### config.mk
export PLATFORM = ihp-sg13g2
export DESIGN_NAME = hpu_seq_flat
export DESIGN_NICKNAME = d
export VERILOG_FILES = /design/src/rtl/hpu_seq_if.sv /design/src/rtl/hpu_seq.sv /design/src/flat_wrapper.sv
export SDC_FILE = /design/constraint.sdc
export NUM_CORES = 1
export LEC_CHECK = 0
export BUFFER_PORTS_ARGS = -buffer_cell sg13g2_buf_2
export CORE_ASPECT_RATIO = 0.6
export CORE_MARGIN = 22
export CORE_UTILIZATION = 52
export CTS_BUF_LIST = sg13g2_buf_8
export CTS_CLUSTER_DIAMETER = 40
export DETAILED_ROUTE_END_ITERATION = 12
export PLACE_DENSITY_LB_ADDON = 0.3
export SETUP_SLACK_MARGIN = 0.05
export SLEW_MARGIN = 20
export SYNTH_ARGS = -nofsm -noshare
export SYNTH_HDL_FRONTEND = slang
export SYNTH_SLANG_ARGS = --single-unit
### constraint.sdc
create_clock -name clk -period 1.9 [get_ports clk]
set_input_delay 0.19 -clock clk [delete_from_list [all_inputs] [get_ports clk]]
set_output_delay 0.19 -clock clk [all_outputs]
set_load 0.005 [all_outputs]
### src/rtl/hpu_seq_if.sv
// Control/status bundle between the AXI-Lite register file, the stream-side
// handshake taps and the hpu_seq job sequencer.
interface hpu_seq_if #(
  parameter int CNT_W  = 16,
  parameter int MLEN_W = 10
);
  logic              start;
  logic              abort;
  logic              cfg_mat_load;
  logic [MLEN_W-1:0] cfg_mat_len;
  logic [CNT_W-1:0]  cfg_blocks;
  logic              mat_beat;
  logic              src_fin;
  logic              dst_last_beat;
  logic              matw;
  logic              run;
  logic              last;
  logic              busy;
  logic              done;
  logic              aborted;
  logic              err;
  logic [CNT_W-1:0]  blocks_in;
  logic [CNT_W-1:0]  blocks_out;
  logic [1:0]        state;

  modport master (
    output start, abort, cfg_mat_load, cfg_mat_len, cfg_blocks,
           mat_beat, src_fin, dst_last_beat,
    input  matw, run, last, busy, done, aborted, err,
           blocks_in, blocks_out, state
  );

  modport slave (
    input  start, abort, cfg_mat_load, cfg_mat_len, cfg_blocks,
           mat_beat, src_fin, dst_last_beat,
    output matw, run, last, busy, done, aborted, err,
           blocks_in, blocks_out, state
  );
endinterface

### src/rtl/hpu_seq.sv
// HPU job sequencer: matrix-load phase, block-streaming phase, done/abort.
// Optional progress watchdog enabled by defining HPU_SEQ_WDOG_EN.
module hpu_seq #(
  parameter int CNT_W       = 16,
  parameter int MLEN_W      = 10,
  parameter int TIMEOUT_CYC = 65535
) (
  input logic       clk,
  input logic       rst,
  hpu_seq_if.slave  io_bus
);
  typedef enum logic [1:0] {
    S_IDLE = 2'b00,
    S_MAT  = 2'b01,
    S_RUN  = 2'b10,
    S_DONE = 2'b11
  } state_t;

  localparam logic [CNT_W-1:0]  CNT_ONE  = 1;
  localparam logic [MLEN_W-1:0] MLEN_ONE = 1;

  state_t            r_state;
  logic              r_matw, r_run, r_last, r_busy, r_done, r_aborted, r_err;
  logic [CNT_W-1:0]  r_blocks_in, r_blocks_out, r_cfg_blocks;
  logic [MLEN_W-1:0] r_mat_cnt, r_cfg_mat_len;
  logic [CNT_W-1:0]  w_in_nxt, w_out_nxt;
  logic              w_active, w_timeout;

  assign w_active = (r_state == S_MAT) || (r_state == S_RUN);

`ifdef HPU_SEQ_WDOG_EN
  localparam int WD_W = $clog2(TIMEOUT_CYC + 1);
  logic [WD_W-1:0] r_wdog;
  logic            w_progress;

  assign w_progress = io_bus.mat_beat | io_bus.src_fin | io_bus.dst_last_beat;
  assign w_timeout  = w_active && (r_wdog == WD_W'(TIMEOUT_CYC));

  // Cleared outside MAT/RUN, so every state entry starts the count from zero
  always_ff @(posedge clk) begin
    if (rst || !w_active || w_progress || w_timeout || io_bus.abort) begin
      r_wdog <= '0;
    end else begin
      r_wdog <= r_wdog + 1'b1;
    end
  end
`else
  logic w_unused_tmo;
  assign w_unused_tmo = |TIMEOUT_CYC;
  assign w_timeout    = 1'b0;
`endif

  always_comb begin
    w_in_nxt  = r_blocks_in;
    w_out_nxt = r_blocks_out;
    if (r_state == S_RUN && io_bus.src_fin && (r_blocks_in < r_cfg_blocks)) begin
      w_in_nxt = r_blocks_in + CNT_ONE;
    end
    if (r_state == S_RUN && io_bus.dst_last_beat) begin
      w_out_nxt = r_blocks_out + CNT_ONE;
    end
  end

  // Job configuration is captured only on an accepted start
  always_ff @(posedge clk) begin
    if (r_state == S_IDLE && io_bus.start) begin
      r_cfg_blocks  <= io_bus.cfg_blocks;
      r_cfg_mat_len <= io_bus.cfg_mat_len;
    end
  end

  always_ff @(posedge clk) begin
    if (rst) begin
      r_state      <= S_IDLE;
      r_matw       <= 1'b0;
      r_run        <= 1'b0;
      r_last       <= 1'b0;
      r_busy       <= 1'b0;
      r_done       <= 1'b0;
      r_aborted    <= 1'b0;
      r_err        <= 1'b0;
      r_blocks_in  <= '0;
      r_blocks_out <= '0;
      r_mat_cnt    <= '0;
    end else begin
      r_done    <= 1'b0;
      r_aborted <= 1'b0;
      if (r_state != S_IDLE && io_bus.start) r_err <= 1'b1;
      if (r_state != S_IDLE && (io_bus.abort || w_timeout)) begin
        r_state <= S_IDLE;
        r_matw  <= 1'b0;
        r_run   <= 1'b0;
        r_last  <= 1'b0;
        r_busy  <= 1'b0;
        r_aborted <= 1'b1;
        if (w_timeout) r_err <= 1'b1;
      end else begin
        case (r_state)
          S_IDLE: begin
            if (io_bus.start) begin
              r_err        <= 1'b0;
              r_blocks_in  <= '0;
              r_blocks_out <= '0;
              r_mat_cnt    <= '0;
              if (io_bus.cfg_blocks == '0) begin
                r_err <= 1'b1;
              end else if (io_bus.cfg_mat_load && io_bus.cfg_mat_len != '0) begin
                r_state <= S_MAT;
                r_matw  <= 1'b1;
                r_busy  <= 1'b1;
              end else begin
                r_state <= S_RUN;
                r_run   <= 1'b1;
                r_busy  <= 1'b1;
                r_last  <= (io_bus.cfg_blocks == CNT_ONE);
              end
            end
          end
          S_MAT: begin
            if (io_bus.mat_beat) begin
              if (r_mat_cnt == r_cfg_mat_len - MLEN_ONE) begin
                r_state <= S_RUN;
                r_matw  <= 1'b0;
                r_run   <= 1'b1;
                r_last  <= (r_cfg_blocks == CNT_ONE);
              end else begin
                r_mat_cnt <= r_mat_cnt + MLEN_ONE;
              end
            end
          end
          S_RUN: begin
            r_blocks_in  <= w_in_nxt;
            r_blocks_out <= w_out_nxt;
            if (io_bus.dst_last_beat && w_out_nxt == r_cfg_blocks) begin
              r_state <= S_DONE;
              r_run   <= 1'b0;
              r_last  <= 1'b0;
              r_busy  <= 1'b0;
              r_done  <= 1'b1;
            end else begin
              r_last <= (w_in_nxt >= r_cfg_blocks - CNT_ONE);
            end
          end
          default: begin
            r_state <= S_IDLE;
          end
        endcase
      end
    end
  end

  assign io_bus.matw       = r_matw;
  assign io_bus.run        = r_run;
  assign io_bus.last       = r_last;
  assign io_bus.busy       = r_busy;
  assign io_bus.done       = r_done;
  assign io_bus.aborted    = r_aborted;
  assign io_bus.err        = r_err;
  assign io_bus.blocks_in  = r_blocks_in;
  assign io_bus.blocks_out = r_blocks_out;
  assign io_bus.state      = r_state;
endmodule

### src/flat_wrapper.sv
// flat-port wrapper written by rule: the top's interface ports become plain ports
module hpu_seq_flat 
#(
  parameter int CNT_W       = 16,
  parameter int MLEN_W      = 10,
  parameter int TIMEOUT_CYC = 65535
)
  (clk, rst, io_bus_start, io_bus_abort, io_bus_cfg_mat_load, io_bus_cfg_mat_len, io_bus_cfg_blocks, io_bus_mat_beat, io_bus_src_fin, io_bus_dst_last_beat, io_bus_matw, io_bus_run, io_bus_last, io_bus_busy, io_bus_done, io_bus_aborted, io_bus_err, io_bus_blocks_in, io_bus_blocks_out, io_bus_state);
  hpu_seq_if #(.CNT_W(CNT_W), .MLEN_W(MLEN_W)) io_bus_i ();
  input logic clk;
  input logic rst;
  input wire logic [$bits(io_bus_i.start)-1:0] io_bus_start;
  input wire logic [$bits(io_bus_i.abort)-1:0] io_bus_abort;
  input wire logic [$bits(io_bus_i.cfg_mat_load)-1:0] io_bus_cfg_mat_load;
  input wire logic [$bits(io_bus_i.cfg_mat_len)-1:0] io_bus_cfg_mat_len;
  input wire logic [$bits(io_bus_i.cfg_blocks)-1:0] io_bus_cfg_blocks;
  input wire logic [$bits(io_bus_i.mat_beat)-1:0] io_bus_mat_beat;
  input wire logic [$bits(io_bus_i.src_fin)-1:0] io_bus_src_fin;
  input wire logic [$bits(io_bus_i.dst_last_beat)-1:0] io_bus_dst_last_beat;
  output wire logic [$bits(io_bus_i.matw)-1:0] io_bus_matw;
  output wire logic [$bits(io_bus_i.run)-1:0] io_bus_run;
  output wire logic [$bits(io_bus_i.last)-1:0] io_bus_last;
  output wire logic [$bits(io_bus_i.busy)-1:0] io_bus_busy;
  output wire logic [$bits(io_bus_i.done)-1:0] io_bus_done;
  output wire logic [$bits(io_bus_i.aborted)-1:0] io_bus_aborted;
  output wire logic [$bits(io_bus_i.err)-1:0] io_bus_err;
  output wire logic [$bits(io_bus_i.blocks_in)-1:0] io_bus_blocks_in;
  output wire logic [$bits(io_bus_i.blocks_out)-1:0] io_bus_blocks_out;
  output wire logic [$bits(io_bus_i.state)-1:0] io_bus_state;
  assign io_bus_i.start = io_bus_start;
  assign io_bus_i.abort = io_bus_abort;
  assign io_bus_i.cfg_mat_load = io_bus_cfg_mat_load;
  assign io_bus_i.cfg_mat_len = io_bus_cfg_mat_len;
  assign io_bus_i.cfg_blocks = io_bus_cfg_blocks;
  assign io_bus_i.mat_beat = io_bus_mat_beat;
  assign io_bus_i.src_fin = io_bus_src_fin;
  assign io_bus_i.dst_last_beat = io_bus_dst_last_beat;
  assign io_bus_matw = io_bus_i.matw;
  assign io_bus_run = io_bus_i.run;
  assign io_bus_last = io_bus_i.last;
  assign io_bus_busy = io_bus_i.busy;
  assign io_bus_done = io_bus_i.done;
  assign io_bus_aborted = io_bus_i.aborted;
  assign io_bus_err = io_bus_i.err;
  assign io_bus_blocks_in = io_bus_i.blocks_in;
  assign io_bus_blocks_out = io_bus_i.blocks_out;
  assign io_bus_state = io_bus_i.state;
  hpu_seq #(.CNT_W(CNT_W), .MLEN_W(MLEN_W), .TIMEOUT_CYC(TIMEOUT_CYC)) u_core (.clk(clk), .rst(rst), .io_bus(io_bus_i));
endmodule
==> results of run 1 <==
## layer usage
layer | GRT usage (%) | routed length, µm | share of wire [%] | vias up
Metal1 | - | - | - | 3549
Metal2 | 19.82 | 12640 | 44 | 3185
Metal3 | 19.11 | 14750 | 52 | 219
Metal4 | 0.06963 | 1033 | 3.6 | 4
Metal5 | 0 | 36 | 0.13 | -
## what timing repair did
item | in CTS | in global routing
hold buffers | 0 | 0
setup endpoints to repair | 9 | 17
resized for setup | 14 | 44
setup buffers | 14 | 39
pin swaps | 19 | 33
## path summary, 6_finish.rpt
| kind | from | endpoint | slack (ns) |
|---|---|---|---|
| max reg2reg | u_core.r_cfg_mat_len[1] | u_core.r_cfg_mat_len[1] | -0.17 |
| max | u_core.r_cfg_mat_len[1] | u_core.r_cfg_mat_len[1] | -0.17 |
| min reg2reg | u_core.io_bus.matw | u_core.io_bus.matw | 0.30 |
| min | rst | u_core.io_bus.done | 0.11 |
## per-stage QoR
stage          power [W]  worst slack [ns]
2_1_floorplan   0.003159           0.05514
3_5_place_dp    0.003464           -0.1485
5_1_grt         0.004899           -0.3023
6_report        0.004710           -0.1698
4_1_cts         0.004593         0.0009099
3_3_place_gp    0.003443           -0.1261
## sequential cells by signal, summed over array words and instances (netlist names), 2 cells and up
name	cells
u_core.io_bus.blocks_in	16
u_core.io_bus.blocks_out	16
u_core.io_bus.state	2
u_core.r_cfg_blocks	16
u_core.r_cfg_mat_len	10
u_core.r_mat_cnt	10
## layout by cell type (no fill, tap or decap), types with 6 or more instances in the layout
| cell | netlist | layout |
|---|---|---|
| a21o_1 | 9 | 8 |
| a21oi_1 | 58 | 51 |
| a21oi_2 | 1 | 8 |
| a221oi_1 | 17 | 17 |
| a22oi_1 | 27 | 27 |
| and2_1 | 21 | 21 |
| and3_1 | 11 | 11 |
| and4_1 | 6 | 6 |
| buf_1 | 55 | 178 |
| buf_2 | 17 | 104 |
| buf_8 | 9 | 26 |
| dfrbpq_1 | 77 | 72 |
| inv_1 | 41 | 43 |
| mux2_1 | 23 | 23 |
| nand2_1 | 79 | 75 |
| nand2b_1 | 16 | 15 |
| nand3_1 | 31 | 31 |
| nand3b_1 | 10 | 10 |
| nand4_1 | 26 | 26 |
| nor2_1 | 81 | 77 |
| nor2b_1 | 16 | 16 |
| nor3_1 | 33 | 24 |
| nor3_2 | 6 | 15 |
| nor4_1 | 13 | 10 |
| nor4_2 | 4 | 7 |
| o21ai_1 | 96 | 96 |
| or2_1 | 8 | 8 |
| tiehi | 1 | 77 |
| xnor2_1 | 29 | 29 |
| xor2_1 | 12 | 12 |
## worst max-delay path, cell delays in order, from the launching register on
cell and delay, ns:
dfrbpq_2 0.22, buf_1 0.08, buf_1 0.07, buf_1 0.06, buf_1 0.06, buf_1 0.06, buf_1 0.06, buf_1 0.06
buf_1 0.06, buf_1 0.07, buf_1 0.06, buf_1 0.06, buf_1 0.06, buf_1 0.06, buf_1 0.06, buf_1 0.08
buf_1 0.09, buf_1 0.07, buf_1 0.07, buf_1 0.06, buf_1 0.06, buf_1 0.07, buf_1 0.08, buf_1 0.08
buf_1 0.07, mux2_1 0.10
## power groups by stage
stage          sequential (W)  clock (W)  combinational, W
2_1_floorplan         0.00240          0          0.000758
3_5_place_dp          0.00245          0           0.00101
3_3_place_gp          0.00245          0          0.000993
5_1_grt               0.00246    0.00119           0.00125
6_report              0.00245    0.00111           0.00115
4_1_cts               0.00244    0.00113           0.00103
## area by class of cell
type | count | area, µm²
clock buffer | 17 | 401.0
sequential | 77 | 3781
multi-input combinational | 647 | 6697
fill | 1123 | 7504
timing repair buffer | 292 | 2462
tie | 77 | 558.8
inverter | 42 | 243.1
clock inverter | 3 | 16.33
## kinds of logic after synthesis
logic type | Yosys count
other cells | 1
mux | 23
compound gates | 208
xor+xnor | 41
simple gates | 375
flops | 77
buf+inv | 131
==> flow_metrics.tcl, run 1 <==
set metrics [dict create \
    pwr-share-seq_pct 51.9 \
    p_clk_share_pct 23.7 \
    hold_viol_final 0 \
    dpl_cell_area_mm2 0.01304 \
    tapCellCount 0 \
    worst_setup_path_start_kind "flip-flop" \
    crit_type "flip-flop to flip-flop" \
    dp.final_hpwl_um 22630 \
    fmax_ghz 0.4831 \
    synthesis.area_mm2 0.01143 \
    p_int_w 0.003515 \
    root_buffer "buf_8" \
    cellLeakagePower_nw 542.2 \
    final_nets 1188 \
    violations "max-fanout violations, negative setup slack" \
    grt_pass1_vias 6976 \
    grt_use_total_pct 9.759 \
    final_cells 1155 \
    synth_common_cells "o21ai_1, nor2_1, nand2_1" \
    placedCellCount 1083 \
    drc 0 \
    yosysWarnings 1 \
    viasPerCell 6.023 \
    synth_xor_area_share_pct 5.208 \
    power.switching_w 0.001195 \
    cts.sinks 77 \
    drv_slew 0 \
    h-tree-depth 4 \
    cp_max_fo 5 \
    r2r.worst_path.cells 25 \
    dieArea_mm2 0.03738 \
    cts_made_buffers 17 \
    yosysSeqAreaShare_pct 33.01 \
    ys_ff_latch 77 \
    synth-compound-area-share_pct 18.08 \
    layout_setup_ws_ns -0.1698 \
    grt_max_degree 17 \
    end_kind "flip-flop" \
    tns_ns -0.2660 \
    yosysMostFrequentCell "o21ai_1" \
    period_minus_slack_ns 2.070 \
    antennaDiodeCount 0 \
    row_count 30 \
    yosys-top-cells-area "dfrbpq_1, o21ai_1, nor2_1, nand2_1, a21oi_1" \
    drv_fanout 1 \
    vdd.ir_drop.worst_mv 6.283 \
    cap_violations 0 \
    finalClockSkew_ns 0.007286 \
    switching_share_pct 25.36 \
    combinationalPowerShare_pct 24.4 \
    synth_cell_type_count 39 \
    drt_iter0_markers 355 \
    overflow 0 \
    cts_tree "done" \
    worst_slew_pin_slew_ns 0.2692 \
    drive_gt1_share_pct 15.93 \
    synthCells 856 \
    synth.top_cell.area_share_pct 33.01 \
    status "finished, violations left" \
    port_buffers 74 \
    syn_to_final_growth_pct 23.91 \
    yosys.area.top_type "dfrbpq_1" \
    synth_comb_area_leader "simple AND/OR/NAND/NOR gates" \
    min_path_cells 2 \
    clock_path_buffers 2 \
    die_h_um 158.8 \
    ant_nets 0 \
    avgSynthCellArea_um2 13.35 \
    synth_flop_cell "dfrbpq_1" \
    grt_pass1_wl_um 43050 \
    slew-limit-headroom_pct 89.26 \
    period_share_pct 108.9 \
    drtPass1Iterations 4 \
    utilization_pct 65.36 \
    holdCritPathClass "primary input to flip-flop" \
    antenna_found_initial 0 \
    crit_required_ns 2.01 \
    clkLatencyLatePin_ns 0.23 \
    final_area_mm2 0.01416 \
    vias 6957 \
    core_mm2 0.02166 \
    dieWidth_um 235.4 \
    start_util_pct 52.75 \
    hold_slack_ns 0.1108 \
    setup_viol 2 \
    clk_pin_slew_worst_paths_ns 0.03 \
    muxShareOfSynthArea_pct 3.652 \
    worstPathArrival_ns 2.18 \
    p_per_area_mw_per_mm2 332.7 \
    wl_per_cell_um 24.64 \
    routabilityCongestion 0.4967 \
    drt-total-wl_um 28460 \
    synth-simple-area-share_pct 30.16 \
    rsz0062_at_grt "yes" \
    ioPinCount 75 \
]
(Power assumes the default switching activity.)
==> run 2, diff against run 1 <==
- clock period: 1.9 -> 2.25 ns (I/O delays scaled with it)
==> run 2 against run 1 <==
The run ends with max-fanout violations unresolved. Die area stayed put. Critical path depth shrank 14. Sequential share of layout area grew 2.7 points. Clock skew shrank 0.0036 ns. Worst setup slack gained 0.33 ns. Flip-flop and latch count did not move. Routed wire length shrank 8.2%. Sequential power is 15% lower. Largest cell class unchanged.
==> flow_metrics.tcl, run 2 (same netlist as run 1, synthesis figures left out) <==
set metrics [dict create \
    p_per_area_mw_per_mm2 296.5 \
    worstPathArrival_ns 2.18 \
    worst_setup_path_start_kind "flip-flop" \
    critPathSlowestCell "nand3_1" \
    grt_pass1_wl_um 40510 \
    wl_metal3_um 13830 \
    crit_type "flip-flop to flip-flop" \
    overflow 0 \
    dieArea_mm2 0.03738 \
    holdCritPathClass "primary input to flip-flop" \
    routabilityCongestion 0.4939 \
    period_share_pct 92.68 \
    antennaDiodeCount 0 \
    cts_made_buffers 17 \
    wl_metal4_um 770 \
    viasPerCell 6.128 \
    critical-path-max-stage-delay_ns 0.28 \
    start_util_pct 52.75 \
    path_cells "nor3_1 -> nand3_1 -> xnor2_1 -> nand2_1 -> inv_1 -> a221oi_1 -> nor4_1 -> a21oi_1 -> o21ai_1 -> nand4_1 -> o21ai_1" \
    drc 0 \
    die_h_um 158.8 \
    worst_slew_pin_slew_ns 0.4112 \
    hold_buffers 0 \
    clock_path_buffers 2 \
    tns_ns 0 \
    finalClockSkew_ns 0.003675 \
    drt_iter0_markers 284 \
    power_w 0.003806 \
    drive_gt1_share_pct 11.55 \
    clk_pin_slew_worst_paths_ns 0.03 \
    drv_slew 0 \
    ioPinCount 75 \
    h-tree-depth 4 \
    placedCellCount 996 \
    core_mm2 0.02166 \
    hold_viol_final 0 \
    mostFrequentLayoutCells "o21ai_1, buf_1, nor2_1" \
    final_common_cell "o21ai_1" \
    clkLatencyLatePin_ns 0.23 \
    period_minus_slack_ns 2.085 \
    r2r.worst_path.cells 11 \
    final_cells 1022 \
    grt_use_total_pct 9.255 \
    port_buffers 74 \
    cap_violations 0 \
    cts.sinks 77 \
    vias 6263 \
    root_buffer "buf_8" \
    path_common_cell "o21ai_1" \
    grt_pass1_vias 6400 \
    violations "max-fanout violations" \
    min_path_cells 3 \
    drv_fanout 1 \
    vdd.ir_drop.worst_mv 3.900 \
    drtPass1Iterations 5 \
    grt_max_degree 17 \
    row_count 30 \
    antenna_found_initial 0 \
    hold_slack_ns 0.1716 \
    rsz0062_at_grt "no" \
    slew-limit-headroom_pct 83.60 \
    final_nets 1055 \
    status "finished, violations left" \
    cts_tree "done" \
    tapCellCount 0 \
    fmax_ghz 0.4795 \
    wl_metal2_um 11520 \
    setup_viol 0 \
    dieWidth_um 235.4 \
    utilization_pct 59.26 \
    maxUsedRoutingLayer "Metal4" \
    syn_to_final_growth_pct 12.35 \
    wl_per_cell_um 25.55 \
    drt-total-wl_um 26120 \
    end_kind "flip-flop" \
    ant_nets 0 \
    cellLeakagePower_nw 600.6 \
    crit_required_ns 2.35 \
    cp_max_fo 6 \
    num-fill-cells 1234 \
    dp.final_hpwl_um 21350 \
]
## run 2: changes by cell type in the layout (fill, tap and decap cells not counted), sizes merged
cell / previous run / this run
buf: 309 / 176
## run 2: worst paths after layout
| path | start | endpoint | slack, ns |
|---|---|---|---|
| worst max-delay path | u_core.r_cfg_blocks[6] | u_core.io_bus.last | 0.16 |
| worst min-delay path | io_bus_cfg_blocks[7] | u_core.r_cfg_blocks[7] | 0.17 |
| worst max register to register | u_core.r_cfg_blocks[6] | u_core.io_bus.last | 0.16 |
| worst min register to register | u_core.io_bus.matw | u_core.io_bus.matw | 0.30 |
## run 2: stage by stage
| stage | setup slack [ns] | cell area [µm²] |
|---|---|---|
| global placement | 0.1147 | 12350 |
| floorplan | 0.4051 | 11980 |
| finish | 0.1647 | 12840 |
| detailed placement | 0.07455 | 12350 |
| global route | 0.05936 | 12840 |
| CTS | 0.08122 | 12770 |
## run 2: cell type report
class	count	area, µm²	area share (%)
Tie cell	77	558.8	4.353
Timing Repair Buffer	159	1301	10.13
Clock inverter	3	16.33	0.1272
Sequential cell	77	3774	29.40
Multi-Input combinational cell	647	6546	50.99
Inverter	42	241.3	1.880
Clock buffer	17	401.0	3.123
## run 2: routing by layer
layer	track usage, %	vias to the layer above
Metal5	0	-
Metal1	-	3278
Metal2	18.77	2821
Metal3	18.09	164
Metal4	0.1393	0
## run 2: timing repair
| action | 4_1_cts | 5_1_grt |
|---|---|---|
| resized for setup | 0 | 6 |
| hold endpoints to repair | 0 | 0 |
| setup endpoints to repair | 0 | 11 |
| setup buffers | 0 | 6 |
## run 2: power by group
group	internal, W	switching, W	total [W]
Clock	0.000553	0.000381	0.000935
Combinational	0.000320	0.000458	0.000778
Sequential	0.00199	0.000104	0.00209
## run 2: worst max-delay path, delay by kind of cell, from the launching register on
| family | cells | cell delay (ns) |
|---|---|---|
| compound gates | 4 | 0.37 |
| xor+xnor | 1 | 0.27 |
| buf+inv | 1 | 0.06 |
| flops | 1 | 0.24 |
| simple gates | 5 | 1.01 |
==> run 3, diff against run 2 <==
- CELL_PAD_IN_SITES_DETAIL_PLACEMENT: unset -> 0
- CELL_PAD_IN_SITES_GLOBAL_PLACEMENT: unset -> 1
- CORE_UTILIZATION: 52 -> 48
==> run 3 against run 2 <==
Via count increased by 0.30%. First-iteration DRC count decreased by 23%. Fmax increased by 0.53%. Largest power group unchanged. Critical path type unchanged. Largest cell class unchanged. Highest routed layer is now Metal5. Power increased by 0.57%. Core utilization decreased by 3.8 points. Global-route usage decreased by 0.26 points. The flow still finishes with violations (max-fanout violations). Non-clock buffer count increased by 6.
==> flow_metrics.tcl, run 3 (same netlist as run 1, synthesis figures left out) <==
set metrics [dict create \
    cp_max_fo 8 \
    dieWidth_um 243.2 \
    wl_per_cell_um 26.14 \
    drv_slew 0 \
    grt_pass1_vias 6546 \
    start_util_pct 49.07 \
    grt_max_degree 17 \
    slew-limit-headroom_pct 84.13 \
    p_clk_share_pct 25.0 \
    drive_gt1_share_pct 11.96 \
    worstPathArrival_ns 2.18 \
    hold_buffers 0 \
    antenna_found_initial 0 \
    antennaDiodeCount 0 \
    status "finished, violations left" \
    dp.final_hpwl_um 22150 \
    h-tree-depth 4 \
    fmax_ghz 0.4821 \
    grt_pass1_wl_um 41320 \
    switching_share_pct 25.13 \
    r2r.worst_path.cells 12 \
    final_nets 1061 \
    row_count 31 \
    end_kind "flip-flop" \
    layout_setup_ws_ns 0.1757 \
    cts_made_buffers 17 \
    crit_required_ns 2.35 \
    crit_type "flip-flop to flip-flop" \
    viasPerCell 6.111 \
    worst_setup_path_start_kind "flip-flop" \
    core_mm2 0.02329 \
    power.switching_w 0.0009621 \
    final_common_cell "o21ai_1" \
    die_h_um 163.5 \
    drt-total-wl_um 26870 \
    syn_to_final_growth_pct 13.07 \
    drc 0 \
    dieArea_mm2 0.03977 \
    cts.sinks 77 \
    worst_slew_pin_slew_ns 0.3978 \
    clock_path_buffers 2 \
    p_int_w 0.002865 \
    vdd.ir_drop.worst_mv 4.009 \
    vias 6282 \
    ant_nets 0 \
    finalClockSkew_ns 0.008201 \
    min_path_cells 3 \
    combinationalPowerShare_pct 20.5 \
    cellLeakagePower_nw 692.2 \
    overflow 0 \
    routabilityCongestion 0.4947 \
    hold_viol_final 0 \
    period_share_pct 92.19 \
    period_minus_slack_ns 2.074 \
    rsz0062_at_grt "yes" \
    dpl_worst_slack_ns 0.09458 \
    drv_fanout 1 \
    tns_ns 0 \
    cts_tree "done" \
    drt_iter0_markers 218 \
    port_buffers 74 \
    holdCritPathClass "primary input to flip-flop" \
    cap_violations 0 \
    ioPinCount 75 \
    violations "max-fanout violations" \
    mostFrequentLayoutCells "o21ai_1, buf_1, nor2_1" \
    tapCellCount 0 \
    drtPass1Iterations 4 \
    root_buffer "buf_8" \
    setup_viol 0 \
    clk_pin_slew_worst_paths_ns 0.03 \
    pwr-share-seq_pct 54.6 \
    p_per_area_mw_per_mm2 296.3 \
    clkLatencyLatePin_ns 0.23 \
    grt_use_total_pct 8.990 \
]
## run 3: changes by cell type in the layout (fill, tap and decap cells not counted), sizes merged
cell	previous run	this run
buf	176	182
## run 3: stage by stage
stage                     power [W]  area [µm²]  std cells  utilization (%)  hold WS [ns]
after CTS                  0.003821       12820       1021            55.04        0.1643
after global placement     0.002859       12400       1001            53.25        0.2768
after detailed placement   0.002862       12400       1001            53.25        0.2853
after floorplan            0.002668       11980        932                -        0.2692
after global routing       0.003990       12920       1028            55.49        0.1686
final                      0.003828       12920       1028            55.49        0.1763
## run 3: power groups by stage
stage | Clock [W] | Sequential [W] | Combinational (W)
2_1_floorplan | 0 | 0.00203 | 0.000640
3_3_place_gp | 0 | 0.00210 | 0.000757
3_5_place_dp | 0 | 0.00210 | 0.000759
4_1_cts | 0.000971 | 0.00209 | 0.000764
5_1_grt | 0.00102 | 0.00210 | 0.000863
6_report | 0.000955 | 0.00209 | 0.000783
## run 3: path summary, 6_finish.rpt
| path | start | to | slack (ns) |
|---|---|---|---|
| worst max-delay path | u_core.r_cfg_blocks[8] | u_core.io_bus.last | 0.18 |
| worst min-delay path | io_bus_cfg_blocks[10] | u_core.r_cfg_blocks[10] | 0.18 |
| worst max register to register | u_core.r_cfg_blocks[8] | u_core.io_bus.last | 0.18 |
| worst min register to register | u_core.io_bus.matw | u_core.io_bus.matw | 0.30 |
## run 3: final cells by class
| cell class | count | area (µm²) |
|---|---|---|
| Fill cell | 1384 | 10370 |
| Clock buffer | 17 | 401.0 |
| Timing Repair Buffer | 165 | 1388 |
| Inverter | 42 | 241.3 |
| Clock inverter | 3 | 16.33 |
| Multi-Input combinational cell | 647 | 6541 |
| Sequential cell | 77 | 3774 |
| Tie cell | 77 | 558.8 |
## run 3: routing by layer
layer	global-route usage (%)	wire length, µm
Metal5	0	10
Metal4	0	510
Metal3	17.93	14570
Metal2	17.91	11780
## run 3: critical path, stage by stage (launching register included)
cell and delay (ns):
dfrbpq_1 0.26, inv_1 0.08, a22oi_1 0.13, o21ai_1 0.11, a221oi_1 0.23, a21oi_2 0.15, buf_8 0.12, nor4_2 0.22
a21o_1 0.16, nand3_1 0.09, o21ai_1 0.17, nand4_1 0.15, o21ai_1 0.10
## run 3: repair_timing
item	in CTS	in global routing
setup buffers	0	7
setup endpoints to repair	0	12
gates resized for setup	0	8
endpoints found under the hold margin	0	0
